File: src/rtl/rs_alu_station.sv
// rs_alu_station: integer-ALU reservation station.
//
// Holds up to DEPTH dispatched instructions, captures missing operands
// from the common data bus, and issues the oldest operand-complete entry
// to the ALU over a valid/ready handshake. The RSOP code is carried
// through untouched.
//
// Ports:
//   clk, rst        clock (rising edge), synchronous active-high reset
//   flush           synchronous squash of every entry
//   disp_*          dispatch request, operands or producer tags, dest tag
//   disp_ready      at least one free entry (depends on busy bits only)
//   cdb_*           common data bus broadcast (valid, tag, data)
//   iss_*           issue handshake and payload of the selected entry
//   count           number of busy entries
module rs_alu_station #(
  parameter int DEPTH  = 4,
  parameter int DATA_W = 32,
  parameter int TAG_W  = 4,
  parameter int OP_W   = 5,
  localparam int CNT_W = $clog2(DEPTH + 1)
) (
  input  logic              clk,
  input  logic              rst,
  input  logic              flush,
  input  logic              disp_valid,
  output logic              disp_ready,
  input  logic [OP_W-1:0]   disp_op,
  input  logic [TAG_W-1:0]  disp_dest,
  input  logic              disp_vj_ok,
  input  logic [DATA_W-1:0] disp_vj,
  input  logic [TAG_W-1:0]  disp_qj,
  input  logic              disp_vk_ok,
  input  logic [DATA_W-1:0] disp_vk,
  input  logic [TAG_W-1:0]  disp_qk,
  input  logic              cdb_valid,
  input  logic [TAG_W-1:0]  cdb_tag,
  input  logic [DATA_W-1:0] cdb_data,
  output logic              iss_valid,
  input  logic              iss_ready,
  output logic [OP_W-1:0]   iss_op,
  output logic [DATA_W-1:0] iss_a,
  output logic [DATA_W-1:0] iss_b,
  output logic [TAG_W-1:0]  iss_dest,
  output logic [CNT_W-1:0]  count
);

  localparam int IDX_W = $clog2(DEPTH);

  // Control state (reset) and per-entry payload (not reset).
  logic [DEPTH-1:0]  busy_q, busy_d;
  // older_q[i][j] = 1 means entry i was dispatched before entry j.
  logic [DEPTH-1:0]  older_q [DEPTH];
  logic [DEPTH-1:0]  older_d [DEPTH];
  logic [CNT_W-1:0]  count_q, count_d;

  logic [OP_W-1:0]   op_q   [DEPTH];
  logic [OP_W-1:0]   op_d   [DEPTH];
  logic [TAG_W-1:0]  dest_q [DEPTH];
  logic [TAG_W-1:0]  dest_d [DEPTH];
  logic [DATA_W-1:0] vj_q   [DEPTH];
  logic [DATA_W-1:0] vj_d   [DEPTH];
  logic [DATA_W-1:0] vk_q   [DEPTH];
  logic [DATA_W-1:0] vk_d   [DEPTH];
  logic [TAG_W-1:0]  qj_q   [DEPTH];
  logic [TAG_W-1:0]  qj_d   [DEPTH];
  logic [TAG_W-1:0]  qk_q   [DEPTH];
  logic [TAG_W-1:0]  qk_d   [DEPTH];
  logic [DEPTH-1:0]  vj_ok_q, vj_ok_d;
  logic [DEPTH-1:0]  vk_ok_q, vk_ok_d;

  logic [DEPTH-1:0]  eligible;
  logic [DEPTH-1:0]  sel;
  logic              free_found;
  logic [IDX_W-1:0]  free_idx;
  logic              do_disp;
  logic              do_iss;

  // Free-slot search and oldest-eligible select.
  always_comb begin
    // NOTE: every variable assigned in a combinational block gets a default
    // first, so no path leaves it holding its old value (no latch).
    free_found = 1'b0;
    free_idx   = '0;
    // Descending scan: the last hit, i.e. the lowest free index, wins.
    for (int i = DEPTH - 1; i >= 0; i--) begin
      if (!busy_q[i]) begin
        free_found = 1'b1;
        free_idx   = IDX_W'(i);
      end
    end

    eligible = busy_q & vj_ok_q & vk_ok_q;
    // An eligible entry is selected only if no other eligible entry is older.
    // The age matrix is a total order over busy entries, so sel is one-hot.
    sel = eligible;
    for (int i = 0; i < DEPTH; i++) begin
      for (int j = 0; j < DEPTH; j++) begin
        if (j != i && eligible[j] && older_q[j][i]) sel[i] = 1'b0;
      end
    end
  end

  // One-hot OR mux: outputs read as zero whenever nothing is selected.
  always_comb begin
    iss_op   = '0;
    iss_a    = '0;
    iss_b    = '0;
    iss_dest = '0;
    for (int i = 0; i < DEPTH; i++) begin
      if (sel[i]) begin
        iss_op   = iss_op   | op_q[i];
        iss_a    = iss_a    | vj_q[i];
        iss_b    = iss_b    | vk_q[i];
        iss_dest = iss_dest | dest_q[i];
      end
    end
  end

  assign disp_ready = free_found;
  assign iss_valid  = |eligible;
  assign do_disp    = disp_valid && disp_ready;
  assign do_iss     = iss_valid && iss_ready;
  assign count      = count_q;

  // Next state: CDB snoop, issue release, dispatch write.
  always_comb begin
    busy_d  = busy_q;
    older_d = older_q;
    op_d    = op_q;
    dest_d  = dest_q;
    vj_d    = vj_q;
    vk_d    = vk_q;
    qj_d    = qj_q;
    qk_d    = qk_q;
    vj_ok_d = vj_ok_q;
    vk_ok_d = vk_ok_q;
    count_d = count_q + CNT_W'(do_disp) - CNT_W'(do_iss);

    if (cdb_valid) begin
      for (int i = 0; i < DEPTH; i++) begin
        if (busy_q[i] && !vj_ok_q[i] && qj_q[i] == cdb_tag) begin
          vj_ok_d[i] = 1'b1;
          vj_d[i]    = cdb_data;
        end
        if (busy_q[i] && !vk_ok_q[i] && qk_q[i] == cdb_tag) begin
          vk_ok_d[i] = 1'b1;
          vk_d[i]    = cdb_data;
        end
      end
    end

    if (do_iss) busy_d = busy_d & ~sel;

    // The free slot was free before the edge, so it never collides with the
    // entry being issued nor with any snooped entry.
    if (do_disp) begin
      busy_d[free_idx]  = 1'b1;
      op_d[free_idx]    = disp_op;
      dest_d[free_idx]  = disp_dest;
      qj_d[free_idx]    = disp_qj;
      qk_d[free_idx]    = disp_qk;
      // Same-cycle bypass of a matching CDB broadcast.
      vj_ok_d[free_idx] = disp_vj_ok || (cdb_valid && cdb_tag == disp_qj);
      vj_d[free_idx]    = disp_vj_ok ? disp_vj : cdb_data;
      vk_ok_d[free_idx] = disp_vk_ok || (cdb_valid && cdb_tag == disp_qk);
      vk_d[free_idx]    = disp_vk_ok ? disp_vk : cdb_data;
      // Youngest: older than nobody, every other entry is older than it.
      older_d[free_idx] = '0;
      for (int i = 0; i < DEPTH; i++) begin
        if (i != int'(free_idx)) older_d[i][free_idx] = 1'b1;
      end
    end
  end

  always_ff @(posedge clk) begin
    // rst and flush have the same squashing effect, so one branch serves both.
    if (rst || flush) begin
      busy_q  <= '0;
      count_q <= '0;
      for (int i = 0; i < DEPTH; i++) older_q[i] <= '0;
    end else begin
      // NOTE: sequential state uses non-blocking assignments so every
      // register samples pre-edge values regardless of statement order.
      busy_q  <= busy_d;
      older_q <= older_d;
      count_q <= count_d;
    end
  end

  // NOTE: payload storage has no reset; it is only observed through a busy
  // entry, and dispatch rewrites every field before the entry becomes busy.
  always_ff @(posedge clk) begin
    op_q    <= op_d;
    dest_q  <= dest_d;
    vj_q    <= vj_d;
    vk_q    <= vk_d;
    qj_q    <= qj_d;
    qk_q    <= qk_d;
    vj_ok_q <= vj_ok_d;
    vk_ok_q <= vk_ok_d;
  end

endmodule

File: config.mk
export PLATFORM = asap7
export DESIGN_NAME = rs_alu_station
export DESIGN_NICKNAME = d
export VERILOG_FILES = /design/src/rtl/rs_alu_station.sv
export SDC_FILE = /design/constraint.sdc
export NUM_CORES = 1
export LEC_CHECK = 0
export ABC_AREA = 1
export BUFFER_PORTS_ARGS = -buffer_cell BUFx2_ASAP7_75t_R
export CORE_MARGIN = 1
export CORE_UTILIZATION = 55
export CORNER = BC
export CTS_CLUSTER_DIAMETER = 50
export DETAILED_ROUTE_END_ITERATION = 6
export PLACE_DENSITY = 0.83
export SYNTH_ARGS = -nofsm -noshare
export SYNTH_HDL_FRONTEND = slang
export SYNTH_SLANG_ARGS = --single-unit
File: constraint.sdc
# times in ps, capacitances in fF
create_clock -name clk -period 280 [get_ports clk]
set_clock_uncertainty 15 [all_clocks]
set_input_delay 28 -clock clk [delete_from_list [all_inputs] [get_ports clk]]
set_output_delay 28 -clock clk [all_outputs]
set_load 10 [all_outputs]
==> flow_summary.json, run 1 <==
{
  "status": "finished with violations",
  "violations": "negative setup slack",
  "slew_headroom_pct": 59.7,
  "row_count": 90,
  "rrSetupSlack_ps": 0.4,
  "endpoint_kind": "output port",
  "rsz0062_at_grt": "true",
  "leakagePower_nw": 287,
  "ys.flop_type": "DFFHQNx1",
  "grt_start_max_net_pins": 71,
  "clk_latency_ps": 73,
  "die-area_um2": 696,
  "synth_fp_nets": 2965,
  "syn_area_um2": 327,
  "io_pins": 203,
  "path_class": "reg -> out",
  "cts.sinks": 351,
  "r2r_start": "busy_q[3]$_SDFF_PP0_",
  "drt-total-wl_um": 8310,
  "area_delta_synth_final_pct": 22.0,
  "slew_viol_final": 0,
  "first_global_vias": 23900,
  "hold_depth": 7,
  "dp_hpwl_um": 5060,
  "wl_per_cell_um": 2.29,
  "yosysTopAreaCell": "DFFHQNx1",
  "max_freq_mhz": 3070,
  "via_per_inst": 6.96,
  "cp.arrival_ps": 283,
  "cts_tree": "built",
  "cts.path.max_buffers": 3,
  "drive_above_1_share_pct": 31.6,
  "setup_slack_ps": -46.1,
  "min-delay-start": "disp_vk[28]",
  "num_antenna_cells": 0,
  "fin_crit_sh_pct": 116,
  "stdcell_area_um2": 399,
  "route.detailed.drc": 0,
  "avgSynthCellArea_um2": 0.115,
  "hold_slack_ps": 2.87,
  "drtIter0Drc": 411,
  "ys_async_sr_fraction_pct": 0,
  "synth_cells": 2839,
  "clk_pin_slew_ps": 16,
  "grt.total_usage_pct": 13.8,
  "nNetsFinal": 3560,
  "io_buffers": 202,
  "min_path_type": "in -> reg",
  "die_x_um": 26.4,
  "yosys-top-cells-area": "DFFHQNx1, NOR2x1, NAND2x1, AOI21x1, NAND2x2",
  "yosysTopAreaCellShare_pct": 31.3,
  "ys_seq_area_share_pct": 31.3,
  "cap_violations": 0,
  "start_util_pct": 55.3,
  "dpl_cell_area_um2": 341,
  "worst_pin_slew_ps": 129,
  "hold_end": "vk_q[92]$_DFF_P_",
  "cp_max_fo": 5,
  "synth-warning-count": 1,
  "htree_num_levels": 1,
  "synth_seq_cells": 351,
  "grt_first_pass_wirelength_um": 12400,
  "fp.coreArea_um2": 592,
  "r2r.worst_path.cells": 10,
  "worstPathRequired_ps": 237,
  "drtAntennaViolNets": 0,
  "via_count": 25200,
  "start_kind": "flip-flop",
  "p_per_area_nw_per_um2": 12600,
  "overflow": 0,
  "peakVddDrop_v": 0.00612,
  "drt_first_pass_iters": 4,
  "cts-root-buf": "BUFx8",
  "r2r_end": "vk_q[19]$_DFF_P_",
  "die_h_um": 26.4,
  "numCtsBuffers": 20,
  "setup_viol": 73,
  "min_period_ps": 326,
  "n_fill_cell": 2532,
  "synth.distinct_cells": 33,
  "hold_viol": 0,
  "gp_congestion": 0.565
}
## critical path: stages (launching register included)
cell and delay (ps):
DFFHQNx1 46, INVx2 13, NAND2x1 18, OAI21x1 12, OR3x2 30, BUFx6f 20
BUFx6f 17, NOR2x1 10, NOR2x1 10, NAND2x1 13, BUFx6f 18
## cells in the mapped netlist (3+ instances only)
master,n
AO21x1,109
BUFx3,28
NAND2x1,525
NOR2x2,15
BUFx6f,5
XNOR2x1,3
AND2x2,12
NOR2x1,821
NAND2x2,111
NOR3x1,4
OAI21x1,15
OA21x2,38
AOI21x1,268
BUFx4f,16
BUFx2,119
BUFx12f,12
XOR2x2,4
OA211x2,5
XNOR2x2,24
OR3x1,8
OR4x1,8
INVx1,317
DFFHQNx1,351
AOI22x1,6
INVx2,3
## cell type report
type	instances	area, um2	area share (%)
multi-input combinational	1988	199	49.8
sequential	351	102	25.7
timing repair buffer	751	69.2	17.4
inverter	322	14.3	3.58
clock buffer	33	8.84	2.21
tap	180	5.25	1.32
clock inverter	2	0.423	0.106
## power breakdown
part | internal, W | switching (W)
combinational | 0.000475 | 0.000576
sequential | 0.00219 | 0.000165
clock | 0.000893 | 0.000710
## logic make-up after synthesis
| logic type | synth area share (%) |
|---|---|
| AOI/OAI and AO/OA | 14.7 |
| xor gates and xnor gates | 1.64 |
| adders and majority gates | 0.0624 |
| buffers and inverters | 9.49 |
| DFF | 31.3 |
| and+or+nand+nor | 42.8 |
## metal layers
metal / track usage (%) / routed length [um] / share of wire [%] / up-vias
M1: - / - / - / 9696
M2: 31.3 / 2780 / 33 / 13500
M3: 29.8 / 4220 / 51 / 1821
M4: 2.46 / 1060 / 13 / 218
M5: 2.82 / 248 / 3.0 / 2
M6: 0 / 0 / 0 / 0
M7: 0 / 0 / 0 / -
## metrics by stage
stage | util, % | setup WS (ps) | total power (W) | TNS [ps] | instances
2_1_floorplan | - | 23.2 | 0.00314 | 0 | 2839
3_3_place_gp | 57.6 | 10.5 | 0.00325 | 0 | 3126
3_5_place_dp | 57.6 | 6.40 | 0.00327 | 0 | 3126
4_1_cts | 65.9 | -45.8 | 0.00496 | -2997 | 3602
5_1_grt | 67.4 | -54.4 | 0.00510 | -3563 | 3627
6_report | 67.4 | -46.1 | 0.00501 | -3025 | 3627
## how the worst max path moves through the flow
stage / slack [ps] / start / endpoint / cells past startpoint
2_1_floorplan: 23 / busy_q[0]$_SDFF_PP0_ / count[2]$_SDFF_PP0_ / 10
3_3_place_gp: 10 / busy_q[3]$_SDFF_PP0_ / iss_b[6] / 9
3_5_place_dp: 6 / busy_q[3]$_SDFF_PP0_ / iss_b[6] / 9
4_1_cts: -46 / vj_ok_q[3]$_DFF_P_ / iss_a[1] / 10
5_1_grt: -54 / vk_ok_q[0]$_DFF_P_ / iss_b[28] / 10
6_report: -46 / vk_ok_q[0]$_DFF_P_ / iss_b[28] / 10
## registers in the layout, indices dropped and copies added (netlist names)
register and count:
vj_q 128, vk_ok_q 4, qk_q 16, dest_q 16, qj_q 16, vj_ok_q 4
op_q 20, older_q 12, busy_q 4, vk_q 128, count 3
## cell usage in the layout (no fill, tap or decap), drive strengths merged
| cell | instances |
|---|---|
| DFFHQN | 351 |
| XNOR2 | 27 |
| NAND2 | 637 |
| AOI21 | 268 |
| AO21 | 109 |
| OAI21 | 15 |
| OAI22 | 1 |
| FA | 1 |
| AND3 | 3 |
| INV | 323 |
| AND4 | 2 |
| NAND3 | 1 |
| OA21 | 38 |
| NOR2 | 836 |
| XOR2 | 6 |
| OR3 | 9 |
| AOI22 | 6 |
| AND2 | 12 |
| BUF | 784 |
| OR4 | 8 |
| NOR3 | 4 |
| CKINVDC | 1 |
| OA211 | 5 |
## timing repair
item,CTS,global route
endpoints found under the hold margin,350,3
hold buffers,416,2
resized for setup,246,142
setup endpoints to repair,73,133
pin swaps,16,62
setup buffers,16,15
cloned,9,9
Note: power is estimated with default switching activity, not from simulation.
==> run 2, diff against run 1 <==
- SETUP_SLACK_MARGIN: default -> 2.0
==> flow_summary.json, run 2 (synthesis gave the netlist of run 1 again) <==
{
  "cap_violations": 0,
  "io_buffers": 202,
  "grt_start_max_net_pins": 71,
  "design_power_total_w": 0.00501,
  "final_core_util_pct": 67.4,
  "n_fill_cell": 2531,
  "slew_headroom_pct": 54.0,
  "cts-root-buf": "BUFx8",
  "io_pins": 203,
  "drt-total-wl_um": 8320,
  "status": "finished with violations",
  "route.detailed.drc": 0,
  "instances_no_fill": 3626,
  "hold_depth": 7,
  "clk_pin_slew_ps": 17,
  "setup_slack_ps": -47.3,
  "min-delay-start": "disp_vk[15]",
  "grt.total_usage_pct": 13.8,
  "cp_max_fo": 7,
  "numCtsBuffers": 20,
  "final_cell_mix": "NOR2x1, BUFx2, NAND2x1, DFFHQNx1, INVx1",
  "max_freq_mhz": 3060,
  "r2r_start": "busy_q[3]$_SDFF_PP0_",
  "peakVddDrop_v": 0.00612,
  "rsz0062_at_grt": "true",
  "min_path_type": "in -> reg",
  "endpoint_kind": "output port",
  "fin_tns_setup_ps": -3089,
  "hold_end": "vk_q[79]$_DFF_P_",
  "min_period_ps": 327,
  "hold_slack_ps": 2.13,
  "wl_per_cell_um": 2.29,
  "num_antenna_cells": 0,
  "nNetsFinal": 3559,
  "cts_tree": "built",
  "cp.arrival_ps": 284,
  "start_kind": "flip-flop",
  "drtIter0Drc": 391,
  "clk_latency_ps": 71,
  "via_count": 25300,
  "dp_hpwl_um": 5060,
  "worstPathRequired_ps": 237,
  "layout_commonest_cell": "NOR2x1",
  "die_h_um": 26.4,
  "fin_crit_sh_pct": 117,
  "worst_pin_slew_ps": 147,
  "gp_congestion": 0.565,
  "r2r_end": "vk_q[19]$_DFF_P_",
  "area_delta_synth_final_pct": 22.0,
  "die_x_um": 26.4,
  "row_count": 90,
  "drive_above_1_share_pct": 31.6,
  "die-area_um2": 696,
  "top_regs": "vj_q: 128 flops, vk_q: 128 flops, op_q: 20 flops",
  "dp.cells": 3126,
  "r2r.worst_path.cells": 10,
  "grt_first_pass_wirelength_um": 12400,
  "via_per_inst": 6.97,
  "htree_num_levels": 1,
  "hold_viol": 0,
  "leakagePower_nw": 287,
  "first_global_vias": 23900,
  "overflow": 0,
  "cts.path.max_buffers": 3,
  "p_per_area_nw_per_um2": 12600,
  "start_util_pct": 55.3,
  "slew_viol_final": 0,
  "setup_viol": 75,
  "fp.coreArea_um2": 592,
  "path_class": "reg -> out",
  "drt_first_pass_iters": 4,
  "violations": "negative setup slack",
  "drtAntennaViolNets": 0,
  "rrSetupSlack_ps": -9,
  "cts.sinks": 351
}
## run 2: cell count changes in the layout (fill, tap and decap cells not counted), sizes merged
cell	change
BUF	-1
## run 2: metrics by stage
step                      setup slack [ps]  cell area (um2)
after detailed placement              6.40              341
after global placement                10.5              341
after global routing                 -54.4              399
after CTS                            -45.8              390
after floorplan                       23.2              327
final                                -47.3              399
## run 2: timing repair
action	CTS	global route
hold endpoints to repair	350	3
cloned	9	9
pin swaps	16	62
hold buffers	415	2
resized for setup	246	143
setup buffers	16	15
endpoints found under the setup margin	73	137
## run 2: area by class of cell
class,count,area (um2),area share [%]
timing repair buffer,750,69.2,17.3
multi-input combinational,1988,199,49.8
inverter,322,14.3,3.58
tap,180,5.25,1.32
sequential,351,102,25.7
clock inverter,2,0.423,0.106
clock buffer,33,8.84,2.21
## run 2: worst max-delay path by stage
| stage | end | cells after the start | startpoint |
|---|---|---|---|
| 3_3_place_gp | iss_b[6] | 9 | busy_q[3]$_SDFF_PP0_ |
| 5_1_grt | iss_b[28] | 10 | vk_ok_q[0]$_DFF_P_ |
| 6_report | iss_b[23] | 9 | vj_ok_q[2]$_DFF_P_ |
| 3_5_place_dp | iss_b[6] | 9 | busy_q[3]$_SDFF_PP0_ |
| 2_1_floorplan | count[2]$_SDFF_PP0_ | 10 | busy_q[0]$_SDFF_PP0_ |
| 4_1_cts | iss_a[1] | 10 | vj_ok_q[3]$_DFF_P_ |
## run 2: where the power goes
part           total (W)  internal (W)  switching, W
Sequential       0.00236       0.00219      0.000165
Combinational    0.00105      0.000474      0.000577
Clock            0.00160      0.000893      0.000708
Total            0.00501       0.00356       0.00145
## run 2: critical path, cell delays in order, from the launching register on
cell and delay [ps]:
DFFHQNx2 54, NOR3x2 19, OAI21x1 15, OR3x2 30
BUFx6f 19, BUFx12f 19, NOR2x2 8, NOR2x1 8
NAND2x1 14, BUFx6f 18
## run 2: metal layers
layer	vias up	GRT usage, %	wire [um]
M6	0	0	3
M4	232	2.46	1100
M1	9695	-	-
M2	13400	31.3	2750
M5	2	2.82	255
M7	-	0	0
M3	1896	29.8	4220
